==> src/rtl/pipeline_pkg.sv <==
// Shared pipeline types and widths for the execute/memory boundary.
package pipeline_pkg;

    localparam int DATA_W     = 32;
    localparam int ADDR_W     = 32;
    localparam int REG_ADDR_W = 5;

    typedef enum logic [1:0] {
        RES_ALU = 2'b00,
        RES_MEM = 2'b01,
        RES_PC4 = 2'b10
    } result_src_t;

    typedef enum logic {
        IDLE   = 1'b0,
        SQUASH = 1'b1
    } redirect_state_t;

endpackage

==> src/rtl/ex_mem_stage_stage_reg.sv <==
// Pipeline register with synchronous clear (priority) and load enable.
module stage_reg #(
    parameter int WIDTH = 1
) (
    input  logic             clk,
    input  logic             clr,
    input  logic             en,
    input  logic [WIDTH-1:0] d,
    output logic [WIDTH-1:0] q
);

    always_ff @(posedge clk) begin
        if (clr)     q <= '0;
        else if (en) q <= d;
    end

endmodule

==> src/rtl/ex_mem_stage.sv <==
// E->M boundary: branch resolution, PC redirect / front-end flush, M-stage registers.
// Optional BRANCH_STATS_EN adds saturating BranchCount / TakenCount outputs.
module ex_mem_stage
    import pipeline_pkg::*;
#(
    parameter int DATA_WIDTH     = DATA_W,
    parameter int ADDR_WIDTH     = ADDR_W,
    parameter int REG_ADDR_WIDTH = REG_ADDR_W
) (
    input  logic                      clk,
    input  logic                      rst,
    input  logic [DATA_WIDTH-1:0]     ALUoutE,
    input  logic                      ZeroE,
    input  logic [DATA_WIDTH-1:0]     WriteDataE,
    input  logic [REG_ADDR_WIDTH-1:0] RdE,
    input  logic [ADDR_WIDTH-1:0]     PCPlus4E,
    input  logic [ADDR_WIDTH-1:0]     PCTargetE,
    input  logic                      RegWriteE,
    input  logic                      MemWriteE,
    input  logic                      JumpE,
    input  logic                      BranchE,
    input  logic                      BranchNeE,
    input  logic                      ValidE,
    input  result_src_t               ResultSrcE,
    input  logic                      StallM,
    output logic                      PCSrcE,
    output logic [ADDR_WIDTH-1:0]     PCTargetOut,
    output logic                      FlushD,
    output logic                      FlushE,
    output logic [DATA_WIDTH-1:0]     ALUResultM,
    output logic [DATA_WIDTH-1:0]     WriteDataM,
    output logic [REG_ADDR_WIDTH-1:0] RdM,
    output logic [ADDR_WIDTH-1:0]     PCPlus4M,
    output logic                      RegWriteM,
    output logic                      MemWriteM,
    output logic                      ValidM,
    output result_src_t               ResultSrcM,
`ifdef BRANCH_STATS_EN
    output logic [31:0]               BranchCount,
    output logic [31:0]               TakenCount,
`endif
    output redirect_state_t           state_dbg
);

    // Handshake: an E instruction transfers into M on every edge where StallM=0;
    // ValidE=0 marks a bubble, and while StallM=1 both E (upstream) and M hold.
    localparam int DGRP_W = 2*DATA_WIDTH + REG_ADDR_WIDTH + ADDR_WIDTH + 2;

    redirect_state_t state, state_next;
    logic            taken, live, redirect, right_path;
    logic [DGRP_W-1:0] dgrp_q;
    logic [2:0]        cgrp_q;

    // BranchE wins when both branch flavours are set.
    assign taken      = JumpE | (BranchE & ZeroE) | (~BranchE & BranchNeE & ~ZeroE);
    assign live       = ValidE & ~StallM & (state == IDLE) & ~rst;
    assign redirect   = live & taken;
    assign right_path = (state == IDLE);

    assign PCSrcE      = redirect;
    assign FlushD      = redirect;
    assign FlushE      = redirect;
    assign PCTargetOut = PCTargetE;
    assign state_dbg   = state;

    always_ff @(posedge clk) begin
        if (rst) state <= IDLE;
        else     state <= state_next;
    end

    always_comb begin
        state_next = state;
        case (state)
            IDLE:    if (redirect) state_next = SQUASH;
            SQUASH:  if (!StallM)  state_next = IDLE;
            default: state_next = IDLE;
        endcase
    end

    // Datapath fields load unconditionally; only the control group is qualified.
    stage_reg #(.WIDTH(DGRP_W)) u_data_reg (
        .clk (clk),
        .clr (rst),
        .en  (~StallM),
        .d   ({ALUoutE, WriteDataE, RdE, PCPlus4E, ResultSrcE}),
        .q   (dgrp_q)
    );

    stage_reg #(.WIDTH(3)) u_ctrl_reg (
        .clk (clk),
        .clr (rst),
        .en  (~StallM),
        .d   ({ValidE & right_path, RegWriteE & right_path, MemWriteE & right_path}),
        .q   (cgrp_q)
    );

    assign {ALUResultM, WriteDataM, RdM, PCPlus4M} = dgrp_q[DGRP_W-1:2];
    assign ResultSrcM                        = result_src_t'(dgrp_q[1:0]);
    assign {ValidM, RegWriteM, MemWriteM}    = cgrp_q;

`ifdef BRANCH_STATS_EN
    always_ff @(posedge clk) begin
        if (rst) begin
            BranchCount <= '0;
            TakenCount  <= '0;
        end else if (live && (BranchE || BranchNeE || JumpE)) begin
            if (BranchCount != 32'hFFFF_FFFF)         BranchCount <= BranchCount + 32'd1;
            if (taken && TakenCount != 32'hFFFF_FFFF) TakenCount  <= TakenCount + 32'd1;
        end
    end
`endif

endmodule

==> config.mk <==
export PLATFORM = ihp-sg13g2
export DESIGN_NAME = ex_mem_stage
export DESIGN_NICKNAME = d
export VERILOG_FILES = /design/src/rtl/pipeline_pkg.sv /design/src/rtl/ex_mem_stage_stage_reg.sv /design/src/rtl/ex_mem_stage.sv
export SDC_FILE = /design/constraint.sdc
export NUM_CORES = 1
export LEC_CHECK = 0
export BUFFER_PORTS_ARGS = -buffer_cell sg13g2_buf_2
export CELL_PAD_IN_SITES_DETAIL_PLACEMENT = 0
export CELL_PAD_IN_SITES_GLOBAL_PLACEMENT = 2
export CORE_AREA = 18 18 199 202
export DETAILED_ROUTE_END_ITERATION = 6
export DIE_AREA = 0 0 217 220
export PLACE_DENSITY_LB_ADDON = 0.1
export SETUP_SLACK_MARGIN = 0.1
export SLEW_MARGIN = 20
export SYNTH_ARGS = -nofsm -noshare
export SYNTH_HDL_FRONTEND = slang
export SYNTH_SLANG_ARGS = --single-unit
==> constraint.sdc <==
create_clock -name clk -period 0.8 [get_ports clk]
set_clock_uncertainty 0.1 [all_clocks]
set_input_delay 0.16 -clock clk [delete_from_list [all_inputs] [get_ports clk]]
set_output_delay 0.16 -clock clk [all_outputs]
set_load 0.1 [all_outputs]
# Word-level counts from Yosys, hierarchy flattened
# Cells that the tools add are included.
# W data, S select, Z words.
# classes
muxes,3
n_bitwise,17
# op_table
cell,count
$and A1 B1 Y1,10
$not A1 Y1,5
$mux W1,2
$or A1 B1 Y1,2
$pmux W1 S2,1
# word_totals
register_bits,107
in_bits,145
output_inout_bits,142
elab_cells,23

# Longest topological paths before layout
# Gate-level depths: netlist (run 1).
# logic_depth
depth_word,7
mapped_depth,6
mapped_depth_nobuf,3

# Cells and area by module
# A second synthesis (run 1) with hierarchy kept.
# unflattened
hier_cells,509
hier_area_um2,9209.9
# by_module_without_submodules
module,n_inst,cells_each,area_each_um2,seq_area_each_um2
stage_reg (u_data_reg),1,448,8569.4,5045.8
ex_mem_stage,1,48,410.1,49.0
stage_reg (u_ctrl_reg),1,13,230.4,147.0

# Worst setup path before layout (run 1)
# Ideal clock, no wire load.
# synth_timing
kind,reg2out
from,"reg state, in the netlist state_dbg"
to,out FlushE
arrival_time_ps,1750
t_required_ps,540
setup_slack_ps,-1210
path_stages_with_launch,5
n_path_buf,1
path_cell_list,dfrbpq_1 nor2b_1 nand2_1 nor2_1 buf_1
# synth_between
elab_chain_cells,4
# synth_lines
element,line_no,source
from (decl),ex_mem_stage.sv:49,"redirect_state_t state, state_next;"
from (signal assigned),ex_mem_stage.sv:68,else state <= state_next;
$not A1 Y1,n/a,
$and A1 B1 Y1 (2 in a row),ex_mem_stage.sv:56,assign live = ValidE & ~StallM & (state == IDLE) & ~rst;
$and A1 B1 Y1,ex_mem_stage.sv:57,assign redirect = live & taken;
to (decl),ex_mem_stage.sv:29,"output logic FlushE,"
# No other way between the ends.

# Worst setup path in the final report (run 1)
# layout_timing
from,"reg state, in the netlist state_dbg"
to,"reg state, in the netlist state_dbg"
# layout_between
elab_chain_cells,6
# layout_lines
element,line_no,source
$not A1 Y1,n/a,
$and A1 B1 Y1 (2 in a row),ex_mem_stage.sv:56,
$and A1 B1 Y1,ex_mem_stage.sv:57,
$mux W1,ex_mem_stage.sv:74,IDLE: if (redirect) state_next = SQUASH;
$pmux W1 S2 (*),ex_mem_stage.sv:73,case (state)
# Every way passes the cells marked *; elsewhere a longest branch is shown, timed or not.
# A chain may end at the register's enable or synchronous reset.

==> results of run 1 <==
-- worst paths after layout --
path                       to  cells after the start
min          u_data_reg.q[88]                      4
min reg2reg  u_data_reg.q[84]                      2
max                 state_dbg                     12
max reg2reg         state_dbg                     12
-- area by class of cell --
cell class                 instances  area (µm²)  share of cell area
clock buffer                      17         749              0.0395
clock inverter                     5        27.2             0.00144
multi-input combinational        326        3170               0.167
sequential                       107        5440               0.287
tie                              107         777              0.0410
timing repair buffer             501        8800               0.464
-- tightest hold or removal path: stages --
cell	delay, ns
sg13g2_buf_4	0.07
sg13g2_buf_4	0.09
sg13g2_nand2_1	0.04
sg13g2_a21oi_1	0.05
-- cell families after synthesis --
group | synth area share
other | 0.000776
buffers and inverters | 0.107
AOI/OAI and AO/OA | 0.143
DFF | 0.560
and+or+nand+nor | 0.189
-- synthesized netlist by cell type --
master,count
sg13g2_buf_16,10
sg13g2_buf_2,11
sg13g2_tiehi,1
sg13g2_nand2b_1,104
sg13g2_a21o_1,1
sg13g2_nand2_1,105
sg13g2_nor2_1,6
sg13g2_a21oi_2,62
sg13g2_nor2b_1,1
sg13g2_a21oi_1,43
sg13g2_buf_8,4
sg13g2_a22oi_1,2
sg13g2_buf_1,41
sg13g2_o21ai_1,1
sg13g2_buf_4,4
sg13g2_dfrbpq_1,107
sg13g2_nand3b_1,1
-- state kept, by name, summed over array words and instances (netlist names) --
register,flops
u_data_reg.q,103
u_ctrl_reg.q,3
state_dbg,1
-- power groups by stage --
stage               logic (W)  registers [W]  clock network [W]
finish                0.00331        0.00787            0.00461
global route          0.00347        0.00789            0.00495
CTS                   0.00315        0.00785            0.00477
detailed placement    0.00209        0.00782                  0
global placement      0.00207        0.00782                  0
floorplan            0.000966        0.00874                  0
-- metrics by stage --
stage          utilization  power, W  hold WS (ns)  setup TNS, ns
4_1_cts              0.554    0.0158        0.0793         -11.54
6_report             0.579    0.0158        0.0488          -8.62
2_1_floorplan            -   0.00971         0.172          -1.35
5_1_grt              0.579    0.0163        0.0494         -13.88
3_5_place_dp         0.375   0.00991         0.192         -36.78
3_3_place_gp         0.374   0.00989         0.188         -20.92
-- routing by layer --
layer	up-vias	track usage	wire, µm
Metal1	2681	-	-
Metal2	2158	0.178	14200
Metal3	36	0.112	11300
Metal4	0	0.00168	256
Metal5	-	0	0
-- repair_timing --
item,4_1_cts,5_1_grt
endpoints found under the setup margin,199,179
gates resized for setup,295,51
endpoints found under the hold margin,105,0
pin swaps,2,10
setup buffers,62,33
hold buffers,105,0
==> flow_results.org, run 1 <==
** Floorplan
- Initial core utilization :: 0.286
- The initialized floorplan defines 48 standard-cell rows.
- The floorplan step defined a die boundary enclosing 47,700 µm².
- Die Y :: 220 µm
- Std-Cell Core Area :: 32,700 µm²
- DIE WIDTH :: 217 µm
- Across the placement rows, the number of tap cells is 0.
- For this design the top-level I/O count stands at 287.

** Routing
- Number of DRC markers after the initial detailed-route iteration :: 113
- Antenna Violating Nets Remaining :: 0
- Average routed wire per standard cell :: 24.3 µm
- After detailed routing, the number of vias per cell comes to 4.59.
- Vias post-DR :: 4,875
- Summed over all layers, the routed wires come to 25.8 mm.
- In the routed design, unresolved DRC markers number 0.
- Pre-Repair DR Iteration Count :: 4

** Final layout
- After routing the design area is 19,000 µm².
- The area growth from synthesis to layout is 103%.
- Counting the fill cells in the layout gives 1,677.
- Leaving out fill and tap cells, the most frequent cell in the layout is sg13g2_buf_2.
- 0 antenna diodes ended up in the layout.
- Fraction of layout cells with a size suffix above 1 :: 0.442
- After the flow finishes, the layout carries non-filler instances totaling 1,063.
- Fin nets :: 1,205
- Top library cells by usage in the layout, fill and taps aside :: sg13g2_buf_2, sg13g2_buf_1, sg13g2_dfrbpq_2, sg13g2_tiehi, sg13g2_dlygate4sd3_1

** Placed design
- Detailed Place HPWL :: 18.9 mm
- In this run, placement finished with an instance count of 841.
- At the end of routability-driven placement, the weighted congestion stood at 0.567.
- Prior to clock tree synthesis, the placed netlist has a worst setup slack of -0.537 ns.
- Placed Area :: 12,300 µm²
- The count of buffers added on input and output ports is 222.

** Critical path
- The critical path contains buffers and inverters numbering 9 combined.
- Along the worst path, the maximum fanout reaches 2.
- Data on the critical path is required at its endpoint by 0.87 ns.
- STA classifies the critical path startpoint as a flop.
- By startpoint and endpoint, the worst setup path is classified as reg2reg.
- In this run the worst setup path begins at state_dbg.
- Worst-path cell chain :: nor2b_2, nand2_2, buf_1, buf_1, buf_1, buf_1, buf_1, buf_1, buf_1, buf_1, buf_1, o21ai_1
- The startpoint identified for the worst register-to-register timing path is state_dbg.
- Flop-to-flop setup slack :: -0.38 ns
- Largest delay contributor family on the critical path :: buffers and inverters
- By instance count, the cell type seen most on the critical path is sg13g2_buf_1.
- Biggest cell delay along the critical path :: 0.18 ns
- The worst setup path is captured at a flop.
- CP arrival :: 1.25 ns
- CP max stage cell :: sg13g2_dfrbpq_2

** CTS
- Clock-pin slew of the registers on the worst-case setup and hold paths :: 0.03 ns
- Count of H-tree levels built during CTS :: 4
- Clk Latency, worst-skew pair :: 0.30 ns
- The clock passes through at most 2 buffers.
- Counting the buffers created by CTS gives 17.
- In this run the clock root is driven by a sg13g2_buf_8.
- CTS tree :: built
- TritonCTS Sinks :: 107

** Yosys
- For this run, the number of Yosys warnings is 1.
- Synthesized flop and latch total :: 107
- Fraction of post-synthesis cell area in the top cell type by area :: 0.560
- Most area-consuming cells after synthesis :: sg13g2_dfrbpq_1, sg13g2_nand2b_1, sg13g2_a21oi_2
- Of all cell types, the one taking the most synthesized area is sg13g2_dfrbpq_1.
- Synthesis produced 504 cells.
- In this run the mean area of a mapped cell was 18.6 µm².
- Summing every instance area after synthesis gives 9360 µm².
- For this run, the register share of the synthesized area comes to 0.560.
- Synthesis instantiated 17 different standard cells from the library.

** Global route
- The number of global-route vias before repair is 5,336.
- Initial antenna violation count :: 0
- First-pass GRT wire length :: 37.9 mm
- After global routing the overflow that remains totals 0.
- Across every metal layer, demand over resource in global routing totals 0.0708.
- Maximum number of pins on one net before global-route repair :: 17

** Power
- Of the total power, combinational logic draws 0.210.
- Cell internal power was estimated by the tool at 0.0124 W.
- For this design the total switching power over the nets is 0.00339 W.
- Worst voltage drop across the vdd grid :: 9.30 mV
- The share of total power dissipated in the clock network is 0.292.
- In this run the power density over the cells is 833 nW/µm².
- Of the total power, the share spent switching nets is 0.215.
- Of the total power, registers draw 0.498.
- Pleak :: 1120 nW

** Outcome
- The checks that failed: max-fanout violations, negative setup slack.
- Outcome :: finished with violations

** STA
- Unrepaired setup endpoints after global routing :: yes
- Final cycle utilization of the critical path :: 1.48
- The number of max-fanout violations in the final report came to 1.
- Minimum clock period after layout :: 1.18 ns
- Hold Violations, Final :: 0
- Final Slew Violations :: 0
- Max Clock Freq :: 846 MHz
- For the pin with the worst max-slew slack, the measured transition is 0.174 ns.
- Across all setup checks in the final design, the least slack found is -0.381 ns.
- Worst relative slew slack :: 0.931
- Final number of setup-violating endpoints :: 113

** Hold path
- The tightest min-delay check is of the in2reg type.
- In this run the most critical hold path is launched from StallM.

** Job
- Across the run, the number of max-cap violations was 0.
Note: power is estimated with default switching activity, not from simulation.
==> run 2: changes to the inputs <==
- ABC_AREA: default -> 1
- CORE_AREA: 18 18 199 202 -> 18 18 196 199
- DIE_AREA: 0 0 217 220 -> 0 0 214 217
==> flow_results.org, run 2 <==
** Routing
- Number of design rule violations left after detail routing :: 0 (unchanged)
- The post-route antenna net violation count is 0 (unchanged).
- The detailed-route vias per instance was 4.59 (about the same).
- Average routed wire per standard cell :: 23.6 µm (was 24.3 µm)
- The first-pass iteration count of the detailed router was 4 (unchanged).
- Total wirelength of the detailed-routed design :: 23.8 mm (was 25.8 mm)
- The iteration-0 DRC count of the detailed router came to 138 (was 113).
- The total vias in the final route is 4,630 (was 4,875).

** Yosys
- The post-synthesis share of cell area spent on xor and xnor gates is 0 (unchanged).
- The area fraction in compound gates after synthesis was 0.220 (was 0.143).
- The synthesized instance count was 504 (unchanged).
- Dominant combinational cell family by area after synthesis :: compound AO/OA/AOI/OAI gates (was simple AND/OR/NAND/NOR gates)
- The mux share of post-synthesis cell area came to 0 (unchanged).
- The fraction of the yosys area taken by sequential cells was 0.602 (was 0.560).
- The dominant cell by count in the synthesized netlist is sg13g2_dfrbpq_1 (unchanged).
- Synth cell types :: 16 (was 17)
- Simple-gate area share of the yosys netlist :: 0.0108 (was 0.189)
- Netlist Area Pre-Place :: 8700 µm² (was 9360 µm²)
- Primary flip-flop cell chosen by synthesis mapping :: sg13g2_dfrbpq_1 (unchanged)
- The flop and latch count out of synthesis came to 107 (unchanged).
- Most instantiated cells after synthesis :: sg13g2_dfrbpq_1, sg13g2_a21oi_1, sg13g2_inv_1 (was sg13g2_dfrbpq_1, sg13g2_nand2_1, sg13g2_nand2b_1)
- The share of Yosys cell area claimed by the top area cell type came to 0.602 (was 0.560).
- Most area-consuming cells after synthesis :: sg13g2_dfrbpq_1, sg13g2_a21oi_1, sg13g2_o21ai_1 (was sg13g2_dfrbpq_1, sg13g2_nand2b_1, sg13g2_a21oi_2)
- Total of warnings raised by yosys :: 1 (unchanged)
- Synthesized area per cell :: 17.3 µm² (was 18.6 µm²)
- Largest area contributor in the synthesized netlist :: sg13g2_dfrbpq_1 (unchanged)

** Floorplan
- Die Y :: 217 µm (was 220 µm)
- The overall die width was 214 µm (was 217 µm).
- Initial core utilization :: 0.276 (was 0.286)
- The number of tap cells inserted came to 0 (unchanged).
- Number of standard-cell rows in the floorplan :: 47 (was 48)
- The area of the die is 46,400 µm² (was 47,700 µm²).
- Std-Cell Core Area :: 31,600 µm² (was 32,700 µm²)
- The I/O pin count is 287 (unchanged).

** Final layout
- The count of non-filler cells in the finished layout was 1,008 (was 1,063).
- The relative area change from synthesis to final layout came to 101% (was 103%).
- The core occupancy in the finished layout is 0.556 (was 0.579).
- Top library cells by usage in the layout, fill and taps aside: sg13g2_buf_2, sg13g2_inv_1, sg13g2_dlygate4sd3_1, sg13g2_dfrbpq_2, sg13g2_tiehi (was sg13g2_buf_2, sg13g2_buf_1, sg13g2_dfrbpq_2, sg13g2_tiehi, sg13g2_dlygate4sd3_1).
- The post-layout instance area was 17,500 µm² (was 19,000 µm²).
- The layout filler cell count was 1,658 (was 1,677).
- Register with the most flip-flops :: u_data_reg.q (unchanged)
- The total inserted antenna cells came to 0 (unchanged).
- The commonest non-fill, non-tap cell in the layout was sg13g2_buf_2 (unchanged).
- The fraction of layout cells with a size suffix above 1 is 0.400 (was 0.442).
- The number of nets in the final layout was 1,150 (was 1,205).
- The flip-flop count of the largest register after layout came to 103 (unchanged).

** CTS
- The number of buffers on the longest clock path came to 2 (unchanged).
- Clock-pin slew of the registers on the worst-case setup and hold paths :: 0.03 ns (about the same)
- The total clock sinks was 107 (unchanged).
- The clock tree root driver cell was sg13g2_buf_8 (unchanged).
- Cts bufs inserted :: 17 (unchanged)
- Count of H-tree levels built during CTS :: 4 (unchanged)
- Clk Latency, worst-skew pair :: 0.30 ns (about the same)
- The TritonCTS clock tree is built (unchanged).

** Global route
- First-pass GRT wire length :: 35.6 mm (was 37.9 mm)
- The Metal2 layer usage reported by global route was 0.169 (was 0.178).
- Maximum number of pins on one net before global-route repair :: 17 (unchanged)
- The Metal3 capacity usage during global routing was 0.109 (was 0.112).
- Vias in the first global route :: 5,084 (was 5,336)
- Total routing resource utilization after global routing :: 0.0682 (was 0.0708)
- Total congestion overflow after global routing :: 0 (unchanged)
- Metal4 Track Usage GR :: 0.000372 (was 0.00168)
- The number of antenna violations at the first check in global routing is 0 (unchanged).
- The most congested layer reported by global routing is Metal2 (unchanged).

** STA
- Number of max-fanout violations in the final report :: 1 (unchanged)
- Worst-margin pin slew :: 0.180 ns (was 0.174 ns)
- Final cycle utilization of the critical path :: 1.46 (was 1.48)
- The total negative slack came to -8.37 ns (was -8.62 ns).
- Max Clock Freq :: 858 MHz (was 846 MHz)
- Minimum clock period after layout :: 1.17 ns (was 1.18 ns)
- Setup ws final :: -0.366 ns (was -0.381 ns)
- The worst slew margin relative to its limit came to 0.928 (was 0.931).
- Final Slew Violations :: 0 (unchanged)
- Hold Violations, Final :: 0 (unchanged)
- Unrepaired setup endpoints after global routing :: yes (unchanged)
- Final number of setup-violating endpoints :: 110 (was 113)

** Power
- The static power due to leakage is 1100 nW (was 1120 nW).
- Ratio of total power to cell area :: 922 nW/µm² (was 833 nW/µm²)
- Worst voltage drop across the vdd grid :: 22.4 mV (was 9.30 mV)

** Critical path
- Worst Path Buf+Inv :: 2 (was 9)
- The cell depth of the worst flop-to-flop path came to 5 (was 12).
- CP arrival :: 0.91 ns (was 1.25 ns)
- The reg2reg setup slack came to 0.01 ns (was -0.38 ns).
- The nature of the critical path startpoint was a flop (unchanged).
- The start-to-end type of the worst setup path is reg2out (was reg2reg).
- The required time at the endpoint of the critical path was 0.54 ns (was 0.87 ns).
- Reg-to-reg endpoint :: state_dbg (unchanged)
- The cell with the largest stage delay on the worst path was sg13g2_dfrbpq_2 (unchanged).
- Worst-path cell chain: nor2_2, nor2b_2, nand2_2, inv_8, buf_16 (was nor2b_2, nand2_2, buf_1, buf_1, buf_1, buf_1, buf_1, buf_1, buf_1, buf_1, buf_1, o21ai_1).
- Biggest cell delay along the critical path :: 0.18 ns (about the same)
- The launch point of the worst reg-to-reg path is state_dbg (unchanged).
- Largest delay contributor family on the critical path :: simple AND/OR/NAND/NOR gates (was buffers and inverters)
- Peak fanout along the critical path :: 3 (was 2)
- The endpoint type of the worst setup path was an output port (was flop).

** Placed design
- Buffers added on ports :: 222 (unchanged)
- Cell count after placement :: 838 (was 841)
- The minimum setup slack after placement came to -0.187 ns (was -0.537 ns).
- The standard cell area after detailed placement is 12,000 µm² (was 12,300 µm²).
- Detailed Place HPWL :: 18.5 mm (was 18.9 mm)
- Weighted congestion at the end of routability-driven global placement :: 0.562 (was 0.567)

** Hold path
- The start point of the worst min-delay path was ValidE (was StallM).
- Hold Path Cell Cnt :: 4 (unchanged)
- Hold EP :: u_ctrl_reg.q[2] (was u_data_reg.q[88])
- The class of the tightest hold or removal check was in2reg (unchanged).

** Job
- The number of max-cap violations was 0 (unchanged).

** Outcome
- Outcome :: finished with violations (unchanged)
- Violations in the final reports :: max-fanout violations, negative setup slack (unchanged)
==> run 2: layout make-up <==
class	instances	area, µm²	share of cell area
repair buffers	445	7930	0.452
multi-input cells	222	2020	0.115
flip-flops and latches	107	5440	0.310
tie cells	107	777	0.0443
inverters	105	591	0.0337
clock buffers	17	749	0.0427
clock inverters	5	27.2	0.00155
==> run 2: worst min-delay path, cell delays in order <==
cell and delay (ns):
sg13g2_buf_2 0.06, sg13g2_buf_1 0.06, sg13g2_a22oi_1 0.07, sg13g2_nor2_1 0.04
==> run 2: worst max path at each step <==
stage | from | end | slack [ns] | cells past startpoint
2_1_floorplan | state_dbg | FlushE | -0.28 | 5
6_report | state_dbg | FlushD | -0.37 | 5
3_5_place_dp | StallM | u_data_reg.q[34] | -0.19 | 6
4_1_cts | state_dbg | FlushE | -0.40 | 5
5_1_grt | state_dbg | FlushD | -0.44 | 5
3_3_place_gp | StallM | FlushD | -0.17 | 6
==> run 2: cell families after synthesis <==
kind of cell | after synthesis
compound gates | 210
buf+inv | 174
flops | 107
other cells | 1
simple gates | 12
==> run 2: through the flow <==
step,total power [W],hold slack [ns]
2_1_floorplan,0.0100,0.116
3_3_place_gp,0.0103,0.183
3_5_place_dp,0.0103,0.183
4_1_cts,0.0162,0.00876
5_1_grt,0.0167,0.0143
6_report,0.0162,0.0212
==> run 2: layer usage <==
layer   vias to the layer above  wire, µm
Metal5                        -         0
Metal4                        0        96
Metal3                       34     10300
Metal2                     2015     13300
Metal1                     2581         -
==> run 2: power breakdown <==
group / switching (W) / internal, W / total (W)
clock network: 0.00158 / 0.00302 / 0.00459
registers: 0.000233 / 0.00775 / 0.00798
logic: 0.00186 / 0.00173 / 0.00359
==> run 2: what timing repair did <==
item                                    4_1_cts  5_1_grt
setup buffers                                25       16
hold buffers                                107        0
resized for setup                           257       15
endpoints found under the hold margin       106        0
pin swaps                                     1        2
endpoints found under the setup margin      114      129
==> run 3: changes to the inputs <==
- BUFFER_PORTS_ARGS: -buffer_cell sg13g2_buf_2 -> default
- CORE_AREA: 18 18 196 199 -> 35 35 190 193
- DIE_AREA: 0 0 214 217 -> 0 0 225 228
- DONT_BUFFER_PORTS: default -> 1
==> flow_results.org, run 3 (synthesized netlist as in run 2, its figures left out) <==
** Routing
- Total wirelength of the detailed-routed design :: 25.4 mm (was 23.8 mm)
- The first-pass iteration count of the detailed router came to 4 (unchanged).
- The routed length on Metal3 came to 10.5 mm (was 10.3 mm).
- The total vias in the final route is 4,170 (was 4,630).
- Metal4 routed wirelength :: 183 µm (was 96 µm)
- The detailed-route vias per instance is 4.93 (was 4.59).
- The top routing layer in use is Metal4 (unchanged).
- The iteration-0 DRC count of the detailed router is 197 (was 138).
- Antenna Violating Nets Remaining :: 0 (unchanged)
- The Metal2 routed wirelength after detailed routing was 14.7 mm (was 13.3 mm).
- The final routed DRC violation total came to 0 (unchanged).
- The final routed wire length divided by cell count was 30.1 µm (was 23.6 µm).

** Global route
- Maximum number of pins on one net before global-route repair :: 212 (was 17)
- Vias in the first global route :: 4,371 (was 5,084)
- Initial antenna violation count :: 0 (unchanged)
- The total global routing track utilization was 0.0647 (was 0.0682).
- First-pass GRT wire length :: 35.6 mm (about the same)
- Total congestion overflow after global routing :: 0 (unchanged)

** Critical path
- CP max stage cell :: sg13g2_dfrbpq_2 (unchanged)
- The nature of the critical path startpoint was a flop (unchanged).
- Critical Path Sink Type :: output port (unchanged)
- Peak fanout along the critical path :: 3 (unchanged)
- Data required time of the worst path :: 0.54 ns (about the same)
- The data arrival time of the critical path came to 0.93 ns (was 0.91 ns).
- The biggest cell delay along the critical path came to 0.18 ns (about the same).
- The cell depth of the worst flop-to-flop path was 6 (was 5).
- Worst-path cell chain: nor2_2, nor2b_2, nand2_2, inv_8 (was nor2_2, nor2b_2, nand2_2, inv_8, buf_16).
- The start-to-end type of the worst setup path was reg2out (unchanged).
- The reg2reg setup slack came to -0.01 ns (was 0.01 ns).

** Power
- Ratio of total power to cell area :: 1010 nW/µm² (was 922 nW/µm²)
- Worst voltage drop across the vdd grid :: 14.4 mV (was 22.4 mV)
- Pleak :: 727 nW (was 1100 nW)

** CTS
- The number of clock buffers inserted by TritonCTS was 17 (unchanged).
- Clk Tree Root Cell :: sg13g2_buf_8 (unchanged)
- The total clock sinks was 107 (unchanged).
- The H-tree depth reported by CTS was 4 (unchanged).
- The later-pin clock latency in the skew report came to 0.30 ns (about the same).
- The clock edge transition at the registers on the reported setup and hold paths was 0.03 ns (about the same).
- The TritonCTS clock tree was built (unchanged).
- Max Root-Sink Buffers :: 2 (unchanged)

** Floorplan
- Std-Cell Core Area :: 24,000 µm² (was 31,600 µm²)
- DIE WIDTH :: 225 µm (was 214 µm)
- The I/O pin count came to 287 (unchanged).
- The die height was 228 µm (was 217 µm).
- Tap cells :: 0 (unchanged)
- The initial core utilization came to 0.363 (was 0.276).
- The row count is 41 (was 47).
- The area of the die came to 51,300 µm² (was 46,400 µm²).

** Placed design
- The standard cell area after detailed placement was 11,600 µm² (was 12,000 µm²).
- Buffers added on ports :: 0 (was 222)
- The placed wire-length estimate was 19.0 mm (was 18.5 mm).
- The placer congestion estimate came to 0.589 (was 0.562).
- Worst Setup Slack post-DPL :: -0.228 ns (was -0.187 ns)

** Final layout
- The commonest non-fill, non-tap cell in the layout is sg13g2_inv_1 (was sg13g2_buf_2).
- The relative area change from synthesis to final layout was 79.0% (was 101%).
- The fraction of layout cells with a size suffix above 1 came to 0.304 (was 0.400).
- The core occupancy in the finished layout was 0.650 (was 0.556).
- The register with the highest flop count is u_data_reg.q (unchanged).
- The post-layout instance area is 15,600 µm² (was 17,500 µm²).
- Top library cells by usage in the layout, fill and taps aside: sg13g2_inv_1, sg13g2_dfrbpq_2, sg13g2_tiehi (was sg13g2_buf_2, sg13g2_inv_1, sg13g2_dlygate4sd3_1, sg13g2_dfrbpq_2, sg13g2_tiehi).
- Fin nets :: 987 (was 1,150)
- # diodes :: 0 (unchanged)
- Flip-flop count of the largest register after layout :: 103 (unchanged)

** STA
- Worst relative slew slack :: 0.932 (was 0.928)
- The max-slew violation count came to 0 (unchanged).
- The maximum clock rate came to 840 MHz (was 858 MHz).
- The final setup violation count is 111 (was 110).
- The post-layout minimum cycle time came to 1.19 ns (was 1.17 ns).
- The hold slack came to -0.182 ns (was 0.0212 ns).
- The number of max-fanout violations in the final report was 1 (unchanged).
- Hold Violations, Final :: 107 (was 0)
- The worst-margin pin slew is 0.172 ns (was 0.180 ns).
- Unrepaired setup endpoints after global routing :: yes (unchanged)
- The worst setup margin was -0.390 ns (was -0.366 ns).
- The final period utilization came to 1.49 (was 1.46).
- Accumulated negative setup slack :: -7.62 ns (was -8.37 ns)

** Outcome
- Outcome :: finished with violations (unchanged)
- Violations in the final reports: negative hold slack, max-fanout violations, negative setup slack (was max-fanout violations, negative setup slack).

** Job
- The number of max-cap violations is 0 (unchanged).

** Hold path
- Hold Path Cell Cnt :: 1 (was 4)
- Classification of the worst-slack hold path :: in2reg (unchanged)
-- run 3: what timing repair did --
item,CTS,global route
endpoints found under the hold margin,107,9
gates resized for setup,53,8
setup buffers,37,10
setup endpoints to repair,114,116
pin swaps,0,1
hold buffers,103,1
-- run 3: critical path: cells and delay by family (launching register included) --
| kind | cells | cell delay, ns |
|---|---|---|
| simple gates | 3 | 0.27 |
| flops | 1 | 0.18 |
| buf+inv | 1 | 0.16 |
-- run 3: path summary, 6_finish.rpt --
| check | from | endpoint |
|---|---|---|
| setup / recovery | state_dbg | FlushD |
| hold reg to reg | u_data_reg.q[84] | u_data_reg.q[84] |
| hold / removal | rst | u_ctrl_reg.q[0] |
| setup reg to reg | state_dbg | state_dbg |
-- run 3: routing by layer --
layer | GRT usage | up-vias
Metal5 | 0 | -
Metal4 | 0.00101 | 0
Metal3 | 0.0978 | 52
Metal2 | 0.167 | 1875
Metal1 | - | 2243
-- run 3: power breakdown --
group	total [W]	switching, W	internal (W)
Combinational	0.00317	0.00173	0.00144
Sequential	0.00797	0.000219	0.00775
Clock	0.00454	0.00153	0.00301
Total	0.0157	0.00348	0.0122
-- run 3: final cells by class --
cell class / instances / area [µm²]
Clock buffer: 17 / 749
Sequential cell: 107 / 5440
Timing Repair Buffer: 282 / 5990
Multi-Input combinational cell: 222 / 2010
Inverter: 105 / 590
Tie cell: 107 / 777
Fill cell: 1106 / 8380
Clock inverter: 5 / 27.2
-- run 3: through the flow --
step           hold WS [ns]  std cells  total power (W)
5_1_grt              -0.216        845           0.0162
2_1_floorplan         0.116        610           0.0100
4_1_cts              -0.198        834           0.0158
6_report             -0.182        845           0.0157
3_5_place_dp          0.126        672           0.0105
3_3_place_gp          0.124        672           0.0104
